### config.mk
export PLATFORM = asap7
export DESIGN_NAME = ready_set_go_responder
export DESIGN_NICKNAME = d
export VERILOG_FILES = /design/src/rtl/rsg_pkg.sv /design/src/rtl/rsg_stall_timer.sv /design/src/rtl/ready_set_go_responder.sv
export SDC_FILE = /design/constraint.sdc
export NUM_CORES = 1
export LEC_CHECK = 0
export ABC_AREA = 0
export BUFFER_PORTS_ARGS = -buffer_cell BUFx2_ASAP7_75t_R
export CORE_UTILIZATION = 50
export CORNER = TC
export DETAILED_ROUTE_END_ITERATION = 10
export GPL_TIMING_DRIVEN = 1
export PLACE_DENSITY_LB_ADDON = 0.08
export SLEW_MARGIN = 5
export SYNTH_ARGS = -nofsm -noshare
export SYNTH_HDL_FRONTEND = slang
export SYNTH_SLANG_ARGS = --single-unit
### constraint.sdc
# times in ps, capacitances in fF
create_clock -name clock -period 720 [get_ports clock]
set_input_delay 72 -clock clock [delete_from_list [all_inputs] [get_ports clock]]
set_output_delay 72 -clock clock [all_outputs]
set_load 1 [all_outputs]
### src/rtl/rsg_pkg.sv
`default_nettype none
// ============================================================================
// rsg_pkg : phase/state encodings and decode helpers for the READY-SET-GO responder
// Rev 1.0
// ============================================================================
package rsg_pkg;

  typedef enum logic [2:0] {
    READY = 3'b001,
    SET   = 3'b010,
    GO    = 3'b100
  } phase_t;

  typedef logic [3:0] resp_state_t;

  localparam resp_state_t WAIT_READY = 4'b0001;
  localparam resp_state_t WAIT_SET   = 4'b0010;
  localparam resp_state_t WAIT_GO    = 4'b0100;
  localparam resp_state_t ERROR      = 4'b1000;

  function automatic logic [2:0] awaited_phase(input resp_state_t s);
    case (s)
      WAIT_READY: return READY;
      WAIT_SET:   return SET;
      WAIT_GO:    return GO;
      default:    return 3'b000;
    endcase
  endfunction

  // A repeat of the phase just accepted is tolerated up to the stall limit.
  function automatic logic [2:0] pred_phase(input resp_state_t s);
    case (s)
      WAIT_READY: return GO;
      WAIT_SET:   return READY;
      WAIT_GO:    return SET;
      default:    return 3'b000;
    endcase
  endfunction

  function automatic resp_state_t next_wait_state(input resp_state_t s);
    case (s)
      WAIT_READY: return WAIT_SET;
      WAIT_SET:   return WAIT_GO;
      WAIT_GO:    return WAIT_READY;
      default:    return ERROR;
    endcase
  endfunction

  function automatic logic is_onehot3(input logic [2:0] v);
    return (v != 3'b000) && ((v & (v - 3'b001)) == 3'b000);
  endfunction

endpackage : rsg_pkg
`default_nettype wire

### src/rtl/rsg_stall_timer.sv
`default_nettype none
// ============================================================================
// rsg_stall_timer : counts consecutive predecessor-phase repeats
// Rev 1.0
// ============================================================================
module rsg_stall_timer #(
  parameter int TIMEOUT = 4
) (
  input  logic clock,
  input  logic resetN,
  input  logic inc,
  input  logic clr,
  input  logic enable,
  output logic timeout
);

  localparam int CNT_W = (TIMEOUT < 1) ? 1 : $clog2(TIMEOUT + 1);
  localparam logic [CNT_W-1:0] c_limit = CNT_W'(TIMEOUT);
  localparam logic [CNT_W-1:0] c_last  = CNT_W'(TIMEOUT - 1);

  logic [CNT_W-1:0] r_count;

  always_ff @(posedge clock or negedge resetN) begin
    if (!resetN) begin
      r_count <= '0;
    end else if (clr) begin
      r_count <= '0;
    end else if (enable && inc && (r_count != c_limit)) begin
      r_count <= r_count + 1'b1;
    end
  end

  // Flags the increment that brings the count to TIMEOUT, so the error lands one cycle after the sample.
  assign timeout = enable && inc && (r_count == c_last);

endmodule : rsg_stall_timer
`default_nettype wire

### src/rtl/ready_set_go_responder.sv
`default_nettype none
// ============================================================================
// ready_set_go_responder : tracks READY->SET->GO laps, acks phases, flags errors
// Rev 1.0
// ============================================================================
module ready_set_go_responder
  import rsg_pkg::*;
#(
  parameter int LAP_W   = 8,
  parameter int TIMEOUT = 4
) (
  input  logic             clock,
  input  logic             resetN,
  input  logic             get_ready,
  input  logic             get_set,
  input  logic             get_going,
  input  logic             enable,
  input  logic             clear_err,
  output logic             ack,
  output logic [2:0]       expected_phase,
  output logic [LAP_W-1:0] lap_count,
  output logic             lap_wrap,
  output logic             phase_err,
  output logic             onehot_err,
  output logic             stall_err
);

  resp_state_t      r_state;
  logic             r_ack;
  logic [LAP_W-1:0] r_lap;
  logic             r_wrap;
  logic             r_phase_err;
  logic             r_onehot_err;
  logic             r_stall_err;

  resp_state_t w_state_next;
  logic [2:0]  w_phase;
  logic        w_onehot;
  logic        w_inc;
  logic        w_timeout;
  logic        w_tmr_clr;
  logic        w_ack;
  logic        w_lap_inc;
  logic        w_set_phase;
  logic        w_set_onehot;
  logic        w_set_stall;
  logic        w_clear;

  assign w_phase  = {get_going, get_set, get_ready};
  assign w_onehot = is_onehot3(w_phase);
  assign w_inc    = enable && w_onehot && (w_phase == pred_phase(r_state));

  rsg_stall_timer #(
    .TIMEOUT (TIMEOUT)
  ) u_stall_timer (
    .clock   (clock),
    .resetN  (resetN),
    .inc     (w_inc),
    .clr     (w_tmr_clr),
    .enable  (enable),
    .timeout (w_timeout)
  );

  always_comb begin
    w_state_next = r_state;
    w_ack        = 1'b0;
    w_lap_inc    = 1'b0;
    w_set_phase  = 1'b0;
    w_set_onehot = 1'b0;
    w_set_stall  = 1'b0;
    w_clear      = 1'b0;
    w_tmr_clr    = 1'b0;
    case (r_state)
      WAIT_READY, WAIT_SET, WAIT_GO: begin
        if (enable) begin
          if (!w_onehot) begin
            w_set_onehot = 1'b1;
            w_state_next = ERROR;
          end else if (w_phase == awaited_phase(r_state)) begin
            w_state_next = next_wait_state(r_state);
            w_ack        = 1'b1;
            w_tmr_clr    = 1'b1;
            w_lap_inc    = (r_state == WAIT_GO);
          end else if (w_phase == pred_phase(r_state)) begin
            if (w_timeout) begin
              w_set_stall  = 1'b1;
              w_state_next = ERROR;
            end
          end else begin
            w_set_phase  = 1'b1;
            w_state_next = ERROR;
          end
        end
      end
      ERROR: begin
        if (clear_err) begin
          w_state_next = WAIT_READY;
          w_clear      = 1'b1;
          w_tmr_clr    = 1'b1;
        end
      end
      default: w_state_next = ERROR;
    endcase
  end

  always_ff @(posedge clock or negedge resetN) begin
    if (!resetN) begin
      r_state      <= WAIT_READY;
      r_ack        <= 1'b0;
      r_lap        <= '0;
      r_wrap       <= 1'b0;
      r_phase_err  <= 1'b0;
      r_onehot_err <= 1'b0;
      r_stall_err  <= 1'b0;
    end else begin
      r_state <= w_state_next;
      r_ack   <= w_ack;
      r_wrap  <= w_lap_inc && (r_lap == {LAP_W{1'b1}});
      if (w_lap_inc) begin
        r_lap <= r_lap + 1'b1;
      end
      if (w_clear) begin
        r_phase_err  <= 1'b0;
        r_onehot_err <= 1'b0;
        r_stall_err  <= 1'b0;
      end else begin
        r_phase_err  <= r_phase_err  | w_set_phase;
        r_onehot_err <= r_onehot_err | w_set_onehot;
        r_stall_err  <= r_stall_err  | w_set_stall;
      end
    end
  end

  // The low three one-hot state bits double as the awaited phase; ERROR reads as 000.
  assign expected_phase = r_state[2:0];
  assign ack            = r_ack;
  assign lap_count      = r_lap;
  assign lap_wrap       = r_wrap;
  assign phase_err      = r_phase_err;
  assign onehot_err     = r_onehot_err;
  assign stall_err      = r_stall_err;

endmodule : ready_set_go_responder
`default_nettype wire

==> flow_metrics.env, run 1 <==
export IMPL_status="complete, no violations"
export IMPL_endpoint_kind="flip-flop"
export IMPL_grt_overflow_total=0
export IMPL_detail_route_first_pass_iterations=2
export IMPL_place_worst_setup_slack_ps=351
export IMPL_number_of_instances_in_the_synthesized_netlist=139
export IMPL_drt_iter0_markers=3
export IMPL_setup_viol=0
export IMPL_share_clk_of_total_power_pct=11.3
export IMPL_totalPowerFinal_uw=138
export IMPL_post_dp_hpwl_um=247
export IMPL_critical_path_required_ps=750
export IMPL_dpl_cell_area_sq_um=22.2
export IMPL_rsz_0062_raised_after_global_routing="no"
export IMPL_design_die_area_sq_um=68.2
export IMPL_timing_fmax_mhz=2710
export IMPL_groute_usage_overall_pct=6.14
export IMPL_clock_sinks=20
export IMPL_min_delay_path_class="in -> async"
export IMPL_post_synthesis_cell_area_sq_um=19.6
export IMPL_path_max_fanout=10
export IMPL_synth_yosys_seq_area_share_pct=38.7
export IMPL_setup_slack_ps=351
export IMPL_arr_time_crit_path_ps=399
export IMPL_core_sq_um=36.9
export IMPL_initial_utilization_pct=53.1
export IMPL_combinationalPowerShare_pct=50.8
export IMPL_drive_above_1_share_pct=36.6
export IMPL_internal_power_uw=78.8
export IMPL_port_bufs=22
export IMPL_finish_utilization_pct=61.1
export IMPL_hold_buffers=0
export IMPL_power_density_nw_per_um2=6140
export IMPL_crit_type="reg -> reg"
export IMPL_hold_viol=0
export IMPL_post_synthesis_cell_type_count=31
export IMPL_via_per_inst=5.86
export IMPL_power_share_sequential_pct=37.9
export IMPL_ys_ff_latch=20
export IMPL_ant_nets=0
export IMPL_skew_ps=5.45
export IMPL_period_share_pct=51.3
export IMPL_totalNegativeSetupSlack_ps=0
export IMPL_critical_path_reg2reg_startpoint="r_state[1]"
export IMPL_sw_frac_of_total_pct=43.0
export IMPL_cap_violations=0
export IMPL_finalCriticalPeriod_ps=369
export IMPL_critical_path_startpoint="r_state[1]"
export IMPL_netlist_top_cell_by_area="DFFASRHQNx1"
export IMPL_placement_rows=22
export IMPL_yosys_top_cells_area="DFFASRHQNx1, XNOR2x2, OA21x2"
export IMPL_worst_skew_pair_latency_ps=48
export IMPL_detail_route_drc_violations=0
export IMPL_clock_tree_buffer_depth=2
export IMPL_synth_flop_cell="DFFASRHQNx1"
export IMPL_postSynthAreaPerCell_sq_um=0.141
export IMPL_critical_path_startpoint_type="flip-flop"
export IMPL_die_height_um=8.26
export IMPL_die_w_um=8.26
export IMPL_library_cell_used_as_clock_root_buffer="BUFx2"
export IMPL_grt_pass1_vias=1241
export IMPL_detail_route_wirelength_um=313
export IMPL_grt_max_degree=21
export IMPL_detailroute_via_count=1283
export IMPL_total_of_warnings_raised_by_yosys=1
export IMPL_routedWlPerCell_um=1.43
export IMPL_power_switching_uw=59.5
export IMPL_post_cts_resize_count=0
export IMPL_diodes=0
export IMPL_maxSlewHeadroom_pct=62.1
export IMPL_synth_top_cell_area_share_pct=38.7
export IMPL_worstMarginPinSlew_ps=121
export IMPL_pins_over_their_slew_limit=0
export IMPL_postCtsSetupBuffers=0
export IMPL_worst_ir_drop_vdd_uv=1510
export IMPL_tritoncts="built"
export IMPL_gp_congestion=0.470
export IMPL_grt_pass1_wl_um=539
export IMPL_finish_instance_area_sq_um=22.5
export IMPL_synth_async_reset_ratio_pct=100
export IMPL_final_nets=183
export IMPL_worst_setup_hold_path_clk_slew_ps=38
export IMPL_io_pins=23
export IMPL_htreeDepth=1
export IMPL_power_static_leakage_nw=16.1
export IMPL_cts_buffers=3
export IMPL_synthToLayoutAreaGrowth_pct=15.1
==> path summary, 6_finish.rpt <==
path	to	slack, ps	cells after the start
setup reg to reg	lap_count[7]	351	7
min in group clock	r_state[3]	29	2
hold / removal	lap_wrap	28	1
hold reg to reg	phase_err	55	1
max in group asynchronous	r_state[0]	642	1
setup / recovery	lap_count[7]	351	7
==> cells in the final DEF, fill, tap and decap left out, types with 5 or more instances in the layout <==
cell / Yosys / layout
BUFx2: 4 / 25
INVx1: 22 / 22
DFFASRHQNx1: 20 / 20
TIEHIx1: 1 / 20
OA21x2: 10 / 10
XNOR2x2: 9 / 9
AND3x1: 9 / 9
NAND2x1: 8 / 8
AND2x2: 8 / 8
AOI21x1: 7 / 7
OR4x1: 5 / 5
AND4x1: 5 / 5
==> state kept, by name, summed over array words and instances, names as in the netlist <==
signal and cells:
u_stall_timer.r_count 3, phase_err 1, lap_count 8, onehot_err 1
stall_err 1, lap_wrap 1, r_state 4, ack 1
==> critical path, stage by stage (launching register included) <==
cell and delay [ps]:
DFFASRHQNx1 111, NAND2x2 32, OR3x1 26, XOR2x1 22, OA21x2 33, AND5x2 57, AND5x2 46, XNOR2x1 22
==> routing by layer <==
metal | wire length (um) | global-route usage (%)
M2 | 117 | 12.6
M3 | 167 | 13.2
M4 | 19 | 2.15
M5 | 9 | 1.80
M6 | 0 | 0
M7 | 0 | 0
==> final cells by class <==
class | instances | area (sq um)
fill | 208 | 14.3
multi-input combinational | 85 | 9.75
sequential | 20 | 7.58
timing repair buffer | 22 | 1.60
tap | 44 | 1.28
inverter | 24 | 1.15
tie | 20 | 0.875
clock buffer | 3 | 0.219
clock inverter | 1 | 0.0729
==> cell usage after synthesis, types with 2 or more instances <==
cell type / instances
XOR2x2: 2
OR4x1: 5
NOR2x1: 3
DFFASRHQNx1: 20
AND5x2: 2
AND4x1: 5
AO21x1: 4
OA21x2: 10
OA211x2: 3
AND2x2: 8
BUFx6f: 2
XNOR2x1: 2
OR3x1: 2
AND3x1: 9
NAND2x1: 8
AOI21x1: 7
XNOR2x2: 9
INVx1: 22
BUFx2: 4
==> power by group through the flow <==
stage / registers, mW / logic, mW / clock network, mW
after floorplan: 0.0443 / 0.0763 / 0
after global placement: 0.0532 / 0.0698 / 0
after detailed placement: 0.0535 / 0.0705 / 0
after CTS: 0.0525 / 0.0706 / 0.0161
after global routing: 0.0535 / 0.0739 / 0.0169
final: 0.0524 / 0.0703 / 0.0156
==> cell families (layout without fill, tap and decap cells) <==
group                     Yosys count  in the layout  synth area share, %
other                               1             20                0.223
DFF                                20             20                 38.7
xor gates and xnor gates           14             14                 11.7
AOI/OAI and AO/OA                  27             27                 15.2
and+or+nand+nor                    44             44                 22.9
buffers and inverters              33             50                 11.2
==> metrics by stage <==
stage,cells,hold WS [ps]
detailed placement,215,58.6
CTS,219,28.1
global placement,215,57.8
finish,219,28.1
global route,219,26.4
floorplan,158,45.3
Power figures use the tool's default switching activity.
==> inputs of run 2 (changes only) <==
==> constraint.sdc (replaced) <==
# times in ps, capacitances in fF
create_clock -name clock -period 370 [get_ports clock]
set_input_delay 37 -clock clock [delete_from_list [all_inputs] [get_ports clock]]
set_output_delay 37 -clock clock [all_outputs]
set_load 1 [all_outputs]
==> run 2 against run 1 <==
  * Final area rose by 2.7%
  * Routed wire length grew 8.0%
  * Clock power rose by 140%
  * Die area is the same
  * Combinational power increased by 120%
  * Utilization up 1.6 points
  * Sequential share of layout area shrank 0.87 points
  * Sequential power increased by 82%
  * Global-route usage grew 0.32 points
  * Clock skew decreased by 1.3 ps
  * Total power up 110%
  * Critical path type unchanged
  * Largest cell class unchanged
==> flow_metrics.env, run 2 (synthesis results as in run 1) <==
export IMPL_skew_ps=4.11
export IMPL_drt_iter0_markers=5
export IMPL_power_density_nw_per_um2=12300
export IMPL_placement_rows=22
export IMPL_grt_overflow_total=0
export IMPL_groute_usage_overall_pct=6.47
export IMPL_postCtsSetupBuffers=0
export IMPL_cap_violations=0
export IMPL_endpoint_kind="flip-flop"
export IMPL_reg2regPathDepth=7
export IMPL_power_share_sequential_pct=33.4
export IMPL_place_worst_setup_slack_ps=18.4
export IMPL_worst_skew_pair_latency_ps=47
export IMPL_worstMarginPinSlew_ps=90.7
export IMPL_final_common_cell="BUFx2"
export IMPL_design_die_area_sq_um=68.2
export IMPL_port_bufs=22
export IMPL_grt_max_degree=21
export IMPL_setup_slack_ps=16.5
export IMPL_post_dp_hpwl_um=261
export IMPL_pins_over_their_slew_limit=0
export IMPL_m3RoutedLength_um=174
export IMPL_setup_viol=0
export IMPL_drive_above_1_share_pct=38.7
export IMPL_min_delay_path_class="in -> async"
export IMPL_timing_fmax_mhz=2830
export IMPL_worst_path_max_delay_cell="DFFASRHQNx1"
export IMPL_worst_ir_drop_vdd_uv=3100
export IMPL_rsz_0062_raised_after_global_routing="no"
export IMPL_clock_tree_buffer_depth=2
export IMPL_crit_family="simple AND/OR/NAND/NOR gates"
export IMPL_initial_utilization_pct=53.1
export IMPL_worst_path_largest_cell_delay_ps=99
export IMPL_crit_reg2reg_capture="lap_count[7]"
export IMPL_finalCriticalPeriod_ps=354
export IMPL_grt_pass1_wl_um=563
export IMPL_grt_pass1_vias=1291
export IMPL_totalNegativeSetupSlack_ps=0
export IMPL_worst_setup_hold_path_clk_slew_ps=35
export IMPL_crit_type="reg -> reg"
export IMPL_hold_viol=0
export IMPL_detailroute_via_count=1312
export IMPL_core_sq_um=36.9
export IMPL_combinationalPowerShare_pct=53.5
export IMPL_detail_route_first_pass_iterations=2
export IMPL_cp_common_cell="AND5x2"
export IMPL_arr_time_crit_path_ps=382
export IMPL_routedWlPerCell_um=1.50
export IMPL_layout_common_cells="BUFx2, INVx1, DFFASRHQNx1, TIEHIx1, OA21x2"
export IMPL_synthToLayoutAreaGrowth_pct=18.2
export IMPL_diodes=0
export IMPL_totalPowerFinal_uw=285
export IMPL_final_nets=189
export IMPL_largest_register_ffs=8
export IMPL_critical_path_startpoint_type="flip-flop"
export IMPL_die_w_um=8.26
export IMPL_ant_nets=0
export IMPL_critical_path_required_ps=399
export IMPL_clock_sinks=20
export IMPL_power_switching_uw=118
export IMPL_library_cell_used_as_clock_root_buffer="BUFx2"
export IMPL_sw_frac_of_total_pct=41.4
export IMPL_path_buf_inv=0
export IMPL_maxSlewHeadroom_pct=71.7
export IMPL_period_share_pct=95.5
export IMPL_share_clk_of_total_power_pct=13.1
export IMPL_detail_route_wirelength_um=338
export IMPL_die_height_um=8.26
export IMPL_wl_m4_um=27
export IMPL_cells_traversed_along_the_worst_timing_path="NAND2x2 -> OR3x1 -> XOR2x1 -> OA21x2 -> AND5x2 -> AND5x2 -> XNOR2x1"
export IMPL_gp_congestion=0.515
export IMPL_via_per_inst=5.83
export IMPL_internal_power_uw=167
export IMPL_detail_route_wirelength_m2_um=126
export IMPL_status="complete, no violations"
export IMPL_htreeDepth=1
export IMPL_path_max_fanout=10
export IMPL_setup_reg_to_reg_worst_slack_ps=16
export IMPL_cts_buffers=3
export IMPL_critical_path_reg2reg_startpoint="r_state[1]"
export IMPL_power_static_leakage_nw=16.9
export IMPL_tritoncts="built"
export IMPL_io_pins=23
export IMPL_detail_route_drc_violations=0
-- run 2: changes by cell type in the layout (fill, tap and decap cells not counted) --
cell,previous run,this run
BUFx8,0,1
BUFx3,0,4
INVx3,1,0
BUFx2,25,27
-- run 2: metal layers --
layer | track usage [%] | vias up | part of all wire, %
M1 | - | 515 | -
M2 | 13.6 | 724 | 37
M3 | 13.5 | 57 | 51
M4 | 2.33 | 16 | 8.0
M5 | 2.06 | 0 | 2.7
M6 | 0 | 0 | 0
M7 | 0 | - | 0
-- run 2: how the worst max path moves through the flow --
stage | start | endpoint | slack [ps] | cells past startpoint
detailed placement | r_state[1] | lap_count[7] | 18 | 7
CTS | r_state[1] | lap_count[7] | 17 | 7
floorplan | r_state[1] | lap_count[7] | 44 | 8
global placement | r_state[1] | lap_count[7] | 25 | 7
finish | r_state[1] | lap_count[7] | 16 | 7
global route | r_state[1] | lap_count[7] | 7 | 7
-- run 2: what timing repair did --
item	4_1_cts	5_1_grt
hold buffers	2	0
hold endpoints to repair	20	0
resized for setup	0	0
-- run 2: area by class of cell --
| type | instances | area [sq um] |
|---|---|---|
| clock buffer | 4 | 0.394 |
| fill | 209 | 13.7 |
| inverter | 24 | 1.15 |
| multi-input combinational | 85 | 9.75 |
| sequential | 20 | 7.58 |
| tap | 44 | 1.28 |
| tie | 20 | 0.875 |
| timing repair buffer | 28 | 2.10 |
-- run 2: power groups by stage --
| stage | sequential (mW) | clock (mW) | combinational (mW) |
|---|---|---|---|
| global route | 0.0965 | 0.0399 | 0.160 |
| finish | 0.0954 | 0.0373 | 0.153 |
| CTS | 0.0953 | 0.0383 | 0.153 |
| floorplan | 0.0862 | 0 | 0.148 |
| global placement | 0.0965 | 0 | 0.151 |
| detailed placement | 0.0972 | 0 | 0.152 |
-- run 2: stage by stage --
stage	util, %	std cells	hold WS [ps]	area [sq um]
after floorplan	-	158	10.3	20.4
after global placement	61.3	219	53.5	22.6
after detailed placement	61.3	219	54.0	22.6
after CTS	62.7	225	10.9	23.1
after global routing	62.7	225	10.7	23.1
final	62.7	225	10.8	23.1
